[config.mk]
export PLATFORM = asap7
export DESIGN_NAME = tri_plat_pipe
export DESIGN_NICKNAME = d
export VERILOG_FILES = /design/src/rtl/tri_plat_pkg.sv /design/src/rtl/tri_plat_stage.sv /design/src/rtl/tri_plat_pipe.sv
export SDC_FILE = /design/constraint.sdc
export NUM_CORES = 1
export LEC_CHECK = 0
export BUFFER_PORTS_ARGS = -buffer_cell BUFx3_ASAP7_75t_R
export CAP_MARGIN = 30
export CORE_AREA = 0.5 0.5 4.6 4.8
export CORNER = BC
export CTS_CLUSTER_SIZE = 20
export DETAILED_ROUTE_END_ITERATION = 12
export DIE_AREA = 0 0 5.1 5.3
export PLACE_DENSITY = 0.51
export SYNTH_ARGS = -nofsm -noshare
export SYNTH_HDL_FRONTEND = slang
export SYNTH_SLANG_ARGS = --single-unit
[constraint.sdc]
# times in ps, capacitances in fF
create_clock -name nclk -period 120 [get_ports nclk]
set_input_delay 12 -clock nclk [delete_from_list [all_inputs] [get_ports nclk]]
set_output_delay 12 -clock nclk [all_outputs]
set_load 5 [all_outputs]
[src/rtl/tri_plat_pkg.sv]
// Shared definitions for the tri_plat_pipe multi-stage flush-bypass pipeline.
package tri_plat_pkg;

  // Largest supported stage count.
  localparam int TRI_PLAT_MAX_DEPTH = 8;

  // Widest payload the parity helper accepts (payload is zero-extended to this).
  localparam int TRI_PLAT_PAR_W = 64;

  // Lowest tap bit occupied by stage k when each stage is w bits wide.
  function automatic int tap_base(input int k, input int w);
    return k * w;
  endfunction

  // Even-parity bit: makes the total count of ones (data plus parity) even.
  // Zero-extension does not change the result.
  function automatic logic even_parity(input logic [TRI_PLAT_PAR_W-1:0] data);
    return ^data;
  endfunction

endpackage

[src/rtl/tri_plat_stage.sv]
// One register stage of tri_plat_pipe: payload, valid, flush bypass mux and
// the rst > kill > act update priority. With TRI_PLAT_PIPE_PARITY_EN defined the
// stage also stores an even-parity bit and reports a registered parity error.
module tri_plat_stage
  import tri_plat_pkg::*;
#(
  parameter int               WIDTH = 1,
  parameter logic [WIDTH-1:0] INIT  = '0
) (
  input  logic             clk,
  input  logic             rst_i,
  input  logic             act_i,
  input  logic             kill_i,
  input  logic             flush_i,
  input  logic [WIDTH-1:0] data_i,
  input  logic             val_i,
  output logic [WIDTH-1:0] data_o,
  output logic             val_o
`ifdef TRI_PLAT_PIPE_PARITY_EN
  ,
  input  logic             inj_i,
  output logic             par_err_o
`endif
);

  logic [WIDTH-1:0] data_q, data_d;
  logic             val_q, val_d;

  // Next state: payload follows act even while kill clears the valid.
  always_comb begin
    data_d = data_q;
    val_d  = val_q;
    if (act_i) begin
      data_d = data_i;
    end
    if (kill_i) begin
      val_d = 1'b0;
    end else if (act_i) begin
      val_d = val_i;
    end
  end

  // State register with synchronous reset to INIT / invalid.
  always_ff @(posedge clk) begin
    if (rst_i) begin
      data_q <= INIT;
      val_q  <= 1'b0;
    end else begin
      data_q <= data_d;
      val_q  <= val_d;
    end
  end

  // A flushed stage is transparent but keeps capturing underneath.
  assign data_o = flush_i ? data_i : data_q;
  assign val_o  = flush_i ? val_i  : val_q;

`ifdef TRI_PLAT_PIPE_PARITY_EN
  logic par_q, par_d;
  logic par_err_q, par_err_d;

  // Parity is generated from this stage's input; inj_i forces a bad bit.
  always_comb begin
    par_d     = par_q;
    par_err_d = 1'b0;
    if (act_i) begin
      par_d = even_parity(TRI_PLAT_PAR_W'(data_i)) ^ inj_i;
    end
    // Only a live, unbypassed register can report an error.
    if (val_q && !flush_i &&
        (even_parity(TRI_PLAT_PAR_W'(data_q)) != par_q)) begin
      par_err_d = 1'b1;
    end
  end

  // Parity bit and registered error flag; reset parity matches INIT.
  always_ff @(posedge clk) begin
    if (rst_i) begin
      par_q     <= even_parity(TRI_PLAT_PAR_W'(INIT));
      par_err_q <= 1'b0;
    end else begin
      par_q     <= par_d;
      par_err_q <= par_err_d;
    end
  end

  assign par_err_o = par_err_q;
`endif

endmodule

[src/rtl/tri_plat_pipe.sv]
// tri_plat_pipe: DEPTH-stage payload+valid pipeline where every stage can be
// bypassed combinationally (flush), with shared advance (act), synchronous valid
// kill and per-stage post-bypass taps. Optional parity: TRI_PLAT_PIPE_PARITY_EN.
`ifndef NCLK_WIDTH
`define NCLK_WIDTH 1
`endif

module tri_plat_pipe
  import tri_plat_pkg::*;
#(
  parameter int               WIDTH  = 1,
  parameter int               OFFSET = 0,
  parameter int               DEPTH  = 2,
  parameter logic [WIDTH-1:0] INIT   = '0
) (
  input  logic [0:`NCLK_WIDTH-1]        nclk,
  input  logic                          rst,
  inout  wire                           vd,
  inout  wire                           gd,
  input  logic                          act,
  input  logic                          kill,
  input  logic [0:DEPTH-1]              flush,
  input  logic [OFFSET:OFFSET+WIDTH-1]  din,
  input  logic                          din_val,
  output logic [OFFSET:OFFSET+WIDTH-1]  q,
  output logic                          q_val,
  output logic [0:DEPTH*WIDTH-1]        tap,
  output logic [0:DEPTH-1]              tap_val
`ifdef TRI_PLAT_PIPE_PARITY_EN
  ,
  input  logic                          par_inj,
  output logic [0:DEPTH-1]              par_err
`endif
);

  // Only nclk[0] clocks the block; the rest of the bundle and the supply pins
  // are carried for interface compatibility.
  logic clk;
  assign clk = nclk[0];

  logic unused_pins;
  assign unused_pins = ^{vd, gd, nclk};

  // chain_*[k] is the input of stage k; chain_*[k+1] is its post-bypass output.
  logic [WIDTH-1:0] chain_data [0:DEPTH];
  logic             chain_val  [0:DEPTH];

  assign chain_data[0] = din;
  assign chain_val[0]  = din_val;

  generate
    for (genvar gi = 0; gi < DEPTH; gi++) begin : g_stage
      tri_plat_stage #(
        .WIDTH (WIDTH),
        .INIT  (INIT)
      ) u_stage (
        .clk       (clk),
        .rst_i     (rst),
        .act_i     (act),
        .kill_i    (kill),
        .flush_i   (flush[gi]),
        .data_i    (chain_data[gi]),
        .val_i     (chain_val[gi]),
        .data_o    (chain_data[gi+1]),
        .val_o     (chain_val[gi+1])
`ifdef TRI_PLAT_PIPE_PARITY_EN
        ,
        .inj_i     ((gi == 0) ? par_inj : 1'b0),
        .par_err_o (par_err[gi])
`endif
      );

      assign tap[tap_base(gi, WIDTH) +: WIDTH] = chain_data[gi+1];
      assign tap_val[gi]                       = chain_val[gi+1];
    end
  endgenerate

  assign q     = chain_data[DEPTH];
  assign q_val = chain_val[DEPTH];

endmodule
==> flow_metrics.tcl, run 1 <==
set metrics [dict create \
    gp_congestion 0.472 \
    fin_crit_ps 140 \
    grt_use_total_pct 3.58 \
    fin_nets 60 \
    diodes 0 \
    drcViolationCount 0 \
    crit_arrival_ps 129 \
    drtIter0Drc 3 \
    area_growth_pct 75.3 \
    untimed_endpoints 2 \
    start_util_pct 22.3 \
    combPwrFrac_pct 37.2 \
    die_h_um 5.30 \
    synth_nets 42 \
    tns_ps -91.1 \
    setup_violations 6 \
    ant_nets 0 \
    clkSinkCount 4 \
    max_slew_margin_pct 92.2 \
    syn_avg_cell_area_um2 0.114 \
    p_leak_nw 4.10 \
    wl_m4_um 8 \
    switchingPower_mw 0.0507 \
    powerDensity_mw_per_mm2 27100 \
    dieArea_um2 27.0 \
    worst_setup_path_start_kind "flop" \
    yosysTopAreaCellShare_pct 31.9 \
    wl_m2_um 27 \
    drive_gt1_share_pct 60.4 \
    cts_buffer_depth 2 \
    synth-seq-cells 4 \
    core-area_um2 16.4 \
    ios 16 \
    dr_wl_m3_um 21 \
    synth_cells 32 \
    cp_top_family "flip-flops" \
    clock_latency_ps 25 \
    wl_per_cell_um 0.782 \
    path_class "flop to output pin" \
    wirelength_um 61 \
    max_stage_delay_ps 40 \
    grt_max_degree 6 \
    cts_tree "built" \
    cp_num_buf_inv 1 \
    fmax_mhz 7120 \
    fin_ws_ps -20.5 \
    worst-path-max-fanout 2 \
    maxUsedRoutingLayer "M5" \
    io_buffers 13 \
    cp-end-kind "output pin" \
    ys_types 12 \
    holdWs_ps 7.82 \
    synthTopCellsByArea "DFFHQNx1, NAND2x1, NOR2x1" \
    ys.flop_type "DFFHQNx1" \
    finalCritPeriodShare_pct 117 \
    synth.yosys.seq_area_share_pct 31.9 \
    required_ps 108 \
    hp-class "input pin to flop" \
    clkPwrFrac_pct 30.8 \
    netlist_top_cells_count "INVx1, NAND2x1, BUFx2, DFFHQNx1, NOR2x1" \
    slowest_stage "DFFHQNx1" \
    grt_pass1_wl_um 108 \
    dpl_cell_area_um2 5.38 \
    synth_area_leader_cell "DFFHQNx1" \
    maxSlewViolCount 0 \
    ir_worst_vdd_mv 3.90 \
    root_buffer "BUFx2" \
    netlist_area_um2 3.66 \
    outcome "finished, violations left" \
    post-place-ws_ps 3.84 \
    h-tree-depth 1 \
    rows 15 \
    synth_warnings 1 \
    crit_path_cell_trace "NOR2x1 -> AO21x2 -> OA21x2 -> BUFx6f" \
    clock_skew_ps 0.0198 \
    violations "negative setup slack" \
    via_count 301 \
    async_flop_share_pct 0 \
    hold_buffers 0 \
    maxCapViolCount 0 \
    cts_inserted_buffers 3 \
    p_total_mw 0.174 \
    post-dp-hpwl_um 49.2 \
    worst_pin_slew_ps 24.9 \
    swShare_pct 29.1 \
    path_clk_slew_ps 7 \
    grt_overflow 0 \
    power.internal_mw 0.123 \
    hold_viol_final 0 \
    dr.pass1.iters 2 \
    dieWidth_um 5.10 \
    via_per_inst 3.86 \
    rsz0062_at_grt "yes" \
    grt_pass1_vias 323 \
    fin_area_um2 6.42 \
    seqPwrFrac_pct 32.0 \
]
-- power by group through the flow --
stage               registers (mW)  logic [mW]  clock network, mW
detailed placement          0.0568      0.0504                  0
floorplan                   0.0567      0.0358                  0
CTS                         0.0558      0.0629             0.0546
global route                0.0559      0.0669             0.0571
finish                      0.0558      0.0647             0.0536
global placement            0.0568      0.0502                  0
-- metrics by stage --
stage | util (%) | cells
2_1_floorplan | - | 32
3_5_place_dp | 32.8 | 71
4_1_cts | 38.0 | 76
6_report | 39.1 | 78
3_3_place_gp | 32.8 | 71
5_1_grt | 39.1 | 78
-- layer usage --
| metal | global-route usage [%] | up-vias |
|---|---|---|
| M1 | - | 132 |
| M2 | 7.49 | 141 |
| M3 | 5.26 | 21 |
| M4 | 1.59 | 7 |
| M5 | 3.83 | 0 |
| M6 | 0 | 0 |
| M7 | 0 | - |
-- cell type report --
class,instances,area (um^2)
inverter,5,0.219
clock buffer,3,0.219
sequential,4,1.17
multi-input combinational,19,2.10
timing repair buffer,17,1.84
tap,30,0.875
fill,89,9.99
-- placed cells by master (no fill, tap or decap) --
cell type	n
NAND2x1	5
INVx1	5
AND2x4	1
AND2x2	1
OA21x2	1
DFFHQNx1	4
BUFx2	3
NOR2x1	4
BUFx6f	6
OA211x2	3
AO21x2	1
AO32x1	1
BUFx3	11
AO31x2	1
OR2x6	1
-- flip-flops by register name, indices dropped and copies added (netlist names) --
signal / count
g_stage.u_stage.data_q: 2
g_stage.u_stage.val_q: 2
-- worst paths after layout --
check / cells past startpoint / start / slack [ps] / end
max: 4 / g_stage[0].u_stage.val_q / -20 / q_val
min: 3 / rst / 8 / g_stage[1].u_stage.data_q
max reg2reg: 4 / g_stage[0].u_stage.val_q / 13 / g_stage[1].u_stage.val_q
min reg2reg: 2 / g_stage[1].u_stage.data_q / 48 / g_stage[1].u_stage.data_q
-- what timing repair did --
| action | 4_1_cts | 5_1_grt |
|---|---|---|
| setup buffers | 2 | 2 |
| gates resized for setup | 14 | 0 |
| setup endpoints to repair | 6 | 6 |
| pin swaps | 2 | 0 |
| gates cloned | 0 | 0 |
-- worst register-to-register path, stage delays in order (launching register included) --
cell      delay (ps)
DFFHQNx1          40
NOR2x1             9
AO21x2            19
BUFx3             14
OA211x2           21
-- logic make-up after synthesis --
family / Yosys count / share of synthesized area [%]
AOI/OAI and AO/OA: 7 / 24.7
buffers and inverters: 9 / 13.9
DFF: 4 / 31.9
and+or+nand+nor: 12 / 29.5
Power figures use the tool's default switching activity.
==> run 2: changes to the inputs <==
Settings changed: GPL_TIMING_DRIVEN set to 0.
==> flow_metrics.tcl, run 2 (synthesis gave the netlist of run 1 again) <==
set metrics [dict create \
    outcome "finished, violations left" \
    violations "negative setup slack" \
    gp_congestion 0.473 \
    wirelength_um 62 \
    dr_wl_m3_um 25 \
    rr_worst_depth 4 \
    layout_common_cells "BUFx3, BUFx6f, INVx1, NAND2x1" \
    rrSetupSlack_ps 13 \
    rows 15 \
    ir_worst_vdd_mv 4.21 \
    fmax_mhz 6660 \
    post-dp-hpwl_um 49.8 \
    hold_viol_final 0 \
    worst_pin_slew_ps 24.4 \
    maxUsedRoutingLayer "M5" \
    grt_pass1_wl_um 104 \
    rr_endpoint "g_stage[1].u_stage.val_q" \
    ant_nets 0 \
    path_clk_slew_ps 8 \
    area_growth_pct 79.3 \
    wl_m2_um 27 \
    drcViolationCount 0 \
    finalCritPeriodShare_pct 125 \
    maxSlewViolCount 0 \
    via_per_inst 3.72 \
    layout_commonest_cell "BUFx3" \
    root_buffer "BUFx2" \
    start_util_pct 22.3 \
    drtIter0Drc 8 \
    rsz0062_at_grt "yes" \
    cts_tree "built" \
    grt_use_total_pct 3.40 \
    whs_endpoint "g_stage[1].u_stage.data_q" \
    hold_depth 3 \
    required_ps 108 \
    crit_arrival_ps 138 \
    worst-path-max-fanout 2 \
    final_core_util_pct 40.0 \
    core-area_um2 16.4 \
    grt_overflow 0 \
    worstHoldStart "rst" \
    untimed_endpoints 2 \
    r2r-start "g_stage[0].u_stage.val_q" \
    grt_pass1_vias 283 \
    fin_ws_ps -30.1 \
    wl_m4_um 7 \
    clock_latency_ps 25 \
    cts_inserted_buffers 3 \
    clock_skew_ps 0.0224 \
    cp-end-kind "output pin" \
    dieArea_um2 27.0 \
    cts_buffer_depth 2 \
    drive_gt1_share_pct 61.2 \
    fill_cells 89 \
    worst_setup_path_start_kind "flop" \
    path_class "flop to output pin" \
    hold_buffers 0 \
    grt_max_degree 6 \
    worstSetupStartpoint "g_stage[0].u_stage.val_q" \
    dieWidth_um 5.10 \
    via_count 294 \
    io_buffers 13 \
    fin_nets 61 \
    wl_per_cell_um 0.785 \
    p_leak_nw 4.18 \
    h-tree-depth 1 \
    setup_violations 6 \
    max_slew_margin_pct 92.4 \
    die_h_um 5.30 \
    dr.pass1.iters 2 \
    ios 16 \
    hp-class "input pin to flop" \
    post-place-ws_ps -7.68 \
    clkSinkCount 4 \
    top_regs "g_stage.u_stage.data_q (2), g_stage.u_stage.val_q (2)" \
    fin_crit_ps 150 \
    powerDensity_mw_per_mm2 27200 \
    diodes 0 \
    maxCapViolCount 0 \
]
run 2: cell types whose count changed in the layout (fill, tap and decap cells not counted):
cell	before	now
BUFx6f	6	7
run 2: worst max path at each step:
stage / to / slack, ps
3_5_place_dp: tap_val[1] / -8
2_1_floorplan: tap_val[1] / -2
3_3_place_gp: tap_val[1] / -7
4_1_cts: tap_val[1] / -32
6_report: tap_val[1] / -30
5_1_grt: tap_val[1] / -34
run 2: layout make-up:
type | instances | area [um^2] | share of cell area, %
well taps | 30 | 0.875 | 13.3
multi-input cells | 19 | 2.10 | 32.0
repair buffers | 16 | 1.75 | 26.7
clock buffers | 3 | 0.219 | 3.33
inverters | 5 | 0.219 | 3.33
plain buffers | 2 | 0.233 | 3.56
flip-flops and latches | 4 | 1.17 | 17.8
run 2: repair_timing:
action	CTS	global route
pin swaps	3	1
setup endpoints to repair	6	6
endpoints found under the hold margin	0	0
setup buffers	3	0
resized for setup	13	2
run 2: report_power, final:
part	switching, mW	internal, mW
logic	0.0292	0.0396
registers	0.00174	0.0540
clock network	0.0213	0.0329
total	0.0522	0.127
run 2: routing by layer:
metal  up-vias  GRT usage, %
M5           0          3.00
M1         134             -
M2         138          7.61
M3          18          5.02
M7           -             0
M4           4          1.59
M6           0             0
run 2: stage by stage:
| step | hold slack (ps) | TNS, ps | std cells | total power, mW | instance area (um^2) |
|---|---|---|---|---|---|
| after floorplan | 20.3 | -1.55 | 32 | 0.0925 | 3.73 |
| after global placement | 34.3 | -8.28 | 75 | 0.113 | 5.74 |
| after detailed placement | 34.2 | -9.00 | 75 | 0.113 | 5.74 |
| after CTS | 6.95 | -130 | 79 | 0.179 | 6.50 |
| after global routing | 7.33 | -144 | 79 | 0.183 | 6.56 |
| final | 7.22 | -122 | 79 | 0.179 | 6.56 |
run 2: worst max-delay path: stages (launching register included):
cell	delay, ps
DFFHQNx1	40
NOR2x1	9
AO21x2	19
OA21x2	19
BUFx6f	12
BUFx6f	13
==> run 3: changes to the inputs <==
==> constraint.sdc (replaced) <==
# times in ps, capacitances in fF
create_clock -name nclk -period 120 [get_ports nclk]
set_input_delay 24 -clock nclk [delete_from_list [all_inputs] [get_ports nclk]]
set_output_delay 24 -clock nclk [all_outputs]
set_load 5 [all_outputs]
==> flow_metrics.tcl, run 3 (synthesis gave the netlist of run 1 again) <==
set metrics [dict create \
    fill_cells 92 \
    combPwrFrac_pct 39.7 \
    via_count 310 \
    wl_per_cell_um 0.813 \
    h-tree-depth 1 \
    p_leak_nw 4.31 \
    required_ps 96 \
    holdWs_ps 18.8 \
    clkPwrFrac_pct 29.3 \
    grt_max_degree 6 \
    final_cell_count_no_fill 80 \
    cts_tree "built" \
    maxCapViolCount 0 \
    diodes 0 \
    crit_path_cell_trace "NOR2x1 -> AO21x2 -> OA21x2 -> BUFx6f -> BUFx6f" \
    layout_common_cells "BUFx3, BUFx6f, INVx1, NAND2x1" \
    ir_worst_vdd_mv 5.03 \
    dr.pass1.iters 2 \
    seqPwrFrac_pct 31.0 \
    clkSinkCount 4 \
    worst-path-max-fanout 2 \
    fin_crit_ps 162 \
    power.internal_mw 0.129 \
    multi_input_area_um2 2.10 \
    dieArea_um2 27.0 \
    core-area_um2 16.4 \
    maxSlewViolCount 0 \
    clock_latency_ps 25 \
    layout_commonest_cell "BUFx3" \
    finalCritPeriodShare_pct 135 \
    rsz0062_at_grt "yes" \
    ant_nets 0 \
    path_class "flop to output pin" \
    via_per_inst 3.88 \
    top_regs "g_stage.u_stage.data_q (2), g_stage.u_stage.val_q (2)" \
    untimed_endpoints 2 \
    grt_use_total_pct 3.64 \
    path_clk_slew_ps 7 \
    hp-class "input pin to flop" \
    cts_buffer_depth 2 \
    ios 16 \
    cts_inserted_buffers 3 \
    die_h_um 5.30 \
    swShare_pct 28.5 \
    wirelength_um 65 \
    drive_gt1_share_pct 62.0 \
    fin_nets 62 \
    io_buffers 13 \
    grt_pass1_vias 312 \
    drcViolationCount 0 \
    hold_viol_final 0 \
    start_util_pct 22.3 \
    max_slew_margin_pct 92.3 \
    switchingPower_mw 0.0513 \
    regArea_um2 1.17 \
    gp_congestion 0.472 \
    clock_skew_ps 0.560 \
    dieWidth_um 5.10 \
    rows 15 \
    drtIter0Drc 4 \
    grt_pass1_wl_um 109 \
    rrSetupSlack_ps -0.04 \
    crit_arrival_ps 138 \
    worst_setup_path_start_kind "flop" \
    outcome "finished, violations left" \
    max_stage_delay_ps 40 \
    powerDensity_mw_per_mm2 26800 \
    setup_violations 7 \
    tns_ps -192 \
    grt_overflow 0 \
    dp_cells 75 \
    worst_pin_slew_ps 24.7 \
    fin_ws_ps -41.8 \
    fmax_mhz 6180 \
    cp-end-kind "output pin" \
    crit_top_cell "BUFx6f" \
    post-dp-hpwl_um 51.8 \
    root_buffer "BUFx2" \
    slowest_stage "DFFHQNx1" \
    area_growth_pct 83.2 \
    violations "negative setup slack" \
]
## run 3: cell types whose count changed in the layout (fill, tap and decap cells not counted)
cell    change
BUFx6f      +1
## run 3: final timing paths
check | start | to | cells after the start
min | rst | g_stage[1].u_stage.data_q | 3
min reg2reg | g_stage[1].u_stage.data_q | g_stage[1].u_stage.data_q | 2
max | g_stage[0].u_stage.val_q | tap_val[1] | 5
max reg2reg | g_stage[0].u_stage.val_q | g_stage[1].u_stage.val_q | 5
## run 3: timing repair
item | in CTS | in global routing
setup buffers | 2 | 2
pin swaps | 3 | 2
resized for setup | 11 | 1
endpoints found under the setup margin | 6 | 6
hold buffers | 0 | 0
## run 3: through the flow
stage / utilization, % / power, mW / setup WS (ps) / cell area [um^2]
3_5_place_dp: 35.8 / 0.117 / -19.7 / 5.88
2_1_floorplan: - / 0.0954 / -13.5 / 3.86
4_1_cts: 39.5 / 0.178 / -43.8 / 6.47
3_3_place_gp: 35.8 / 0.117 / -19.6 / 5.88
5_1_grt: 40.9 / 0.186 / -45.5 / 6.71
6_report: 40.9 / 0.180 / -41.8 / 6.71
## run 3: power by group through the flow
stage          clock, mW  sequential [mW]  combinational (mW)
2_1_floorplan          0           0.0567              0.0387
3_3_place_gp           0           0.0568              0.0598
3_5_place_dp           0           0.0569              0.0599
4_1_cts           0.0541           0.0558              0.0680
5_1_grt           0.0563           0.0559              0.0738
6_report          0.0527           0.0558              0.0715
## run 3: final cells by class
class	count	area share (%)
tap	30	13.0
clock buffer	3	3.26
buffer	2	4.35
inverter	5	3.26
timing repair buffer	17	27.4
multi-input combinational	19	31.3
sequential	4	17.4
## run 3: layer usage
metal	up-vias	wire length (um)	share of wire [%]	track usage, %
M7	-	0	0	0
M6	0	0	0	0
M5	0	3	4.6	1.66
M4	8	9	14	3.89
M3	19	31	48	6.61
M2	147	21	32	6.01
M1	136	-	-	-
## run 3: critical path: cells and delay by family, from the launching register on
kind	cells	cell delay (ps)
AOI/OAI and AO/OA	2	38
buffers and inverters	2	25
DFF	1	40
and+or+nand+nor	1	9
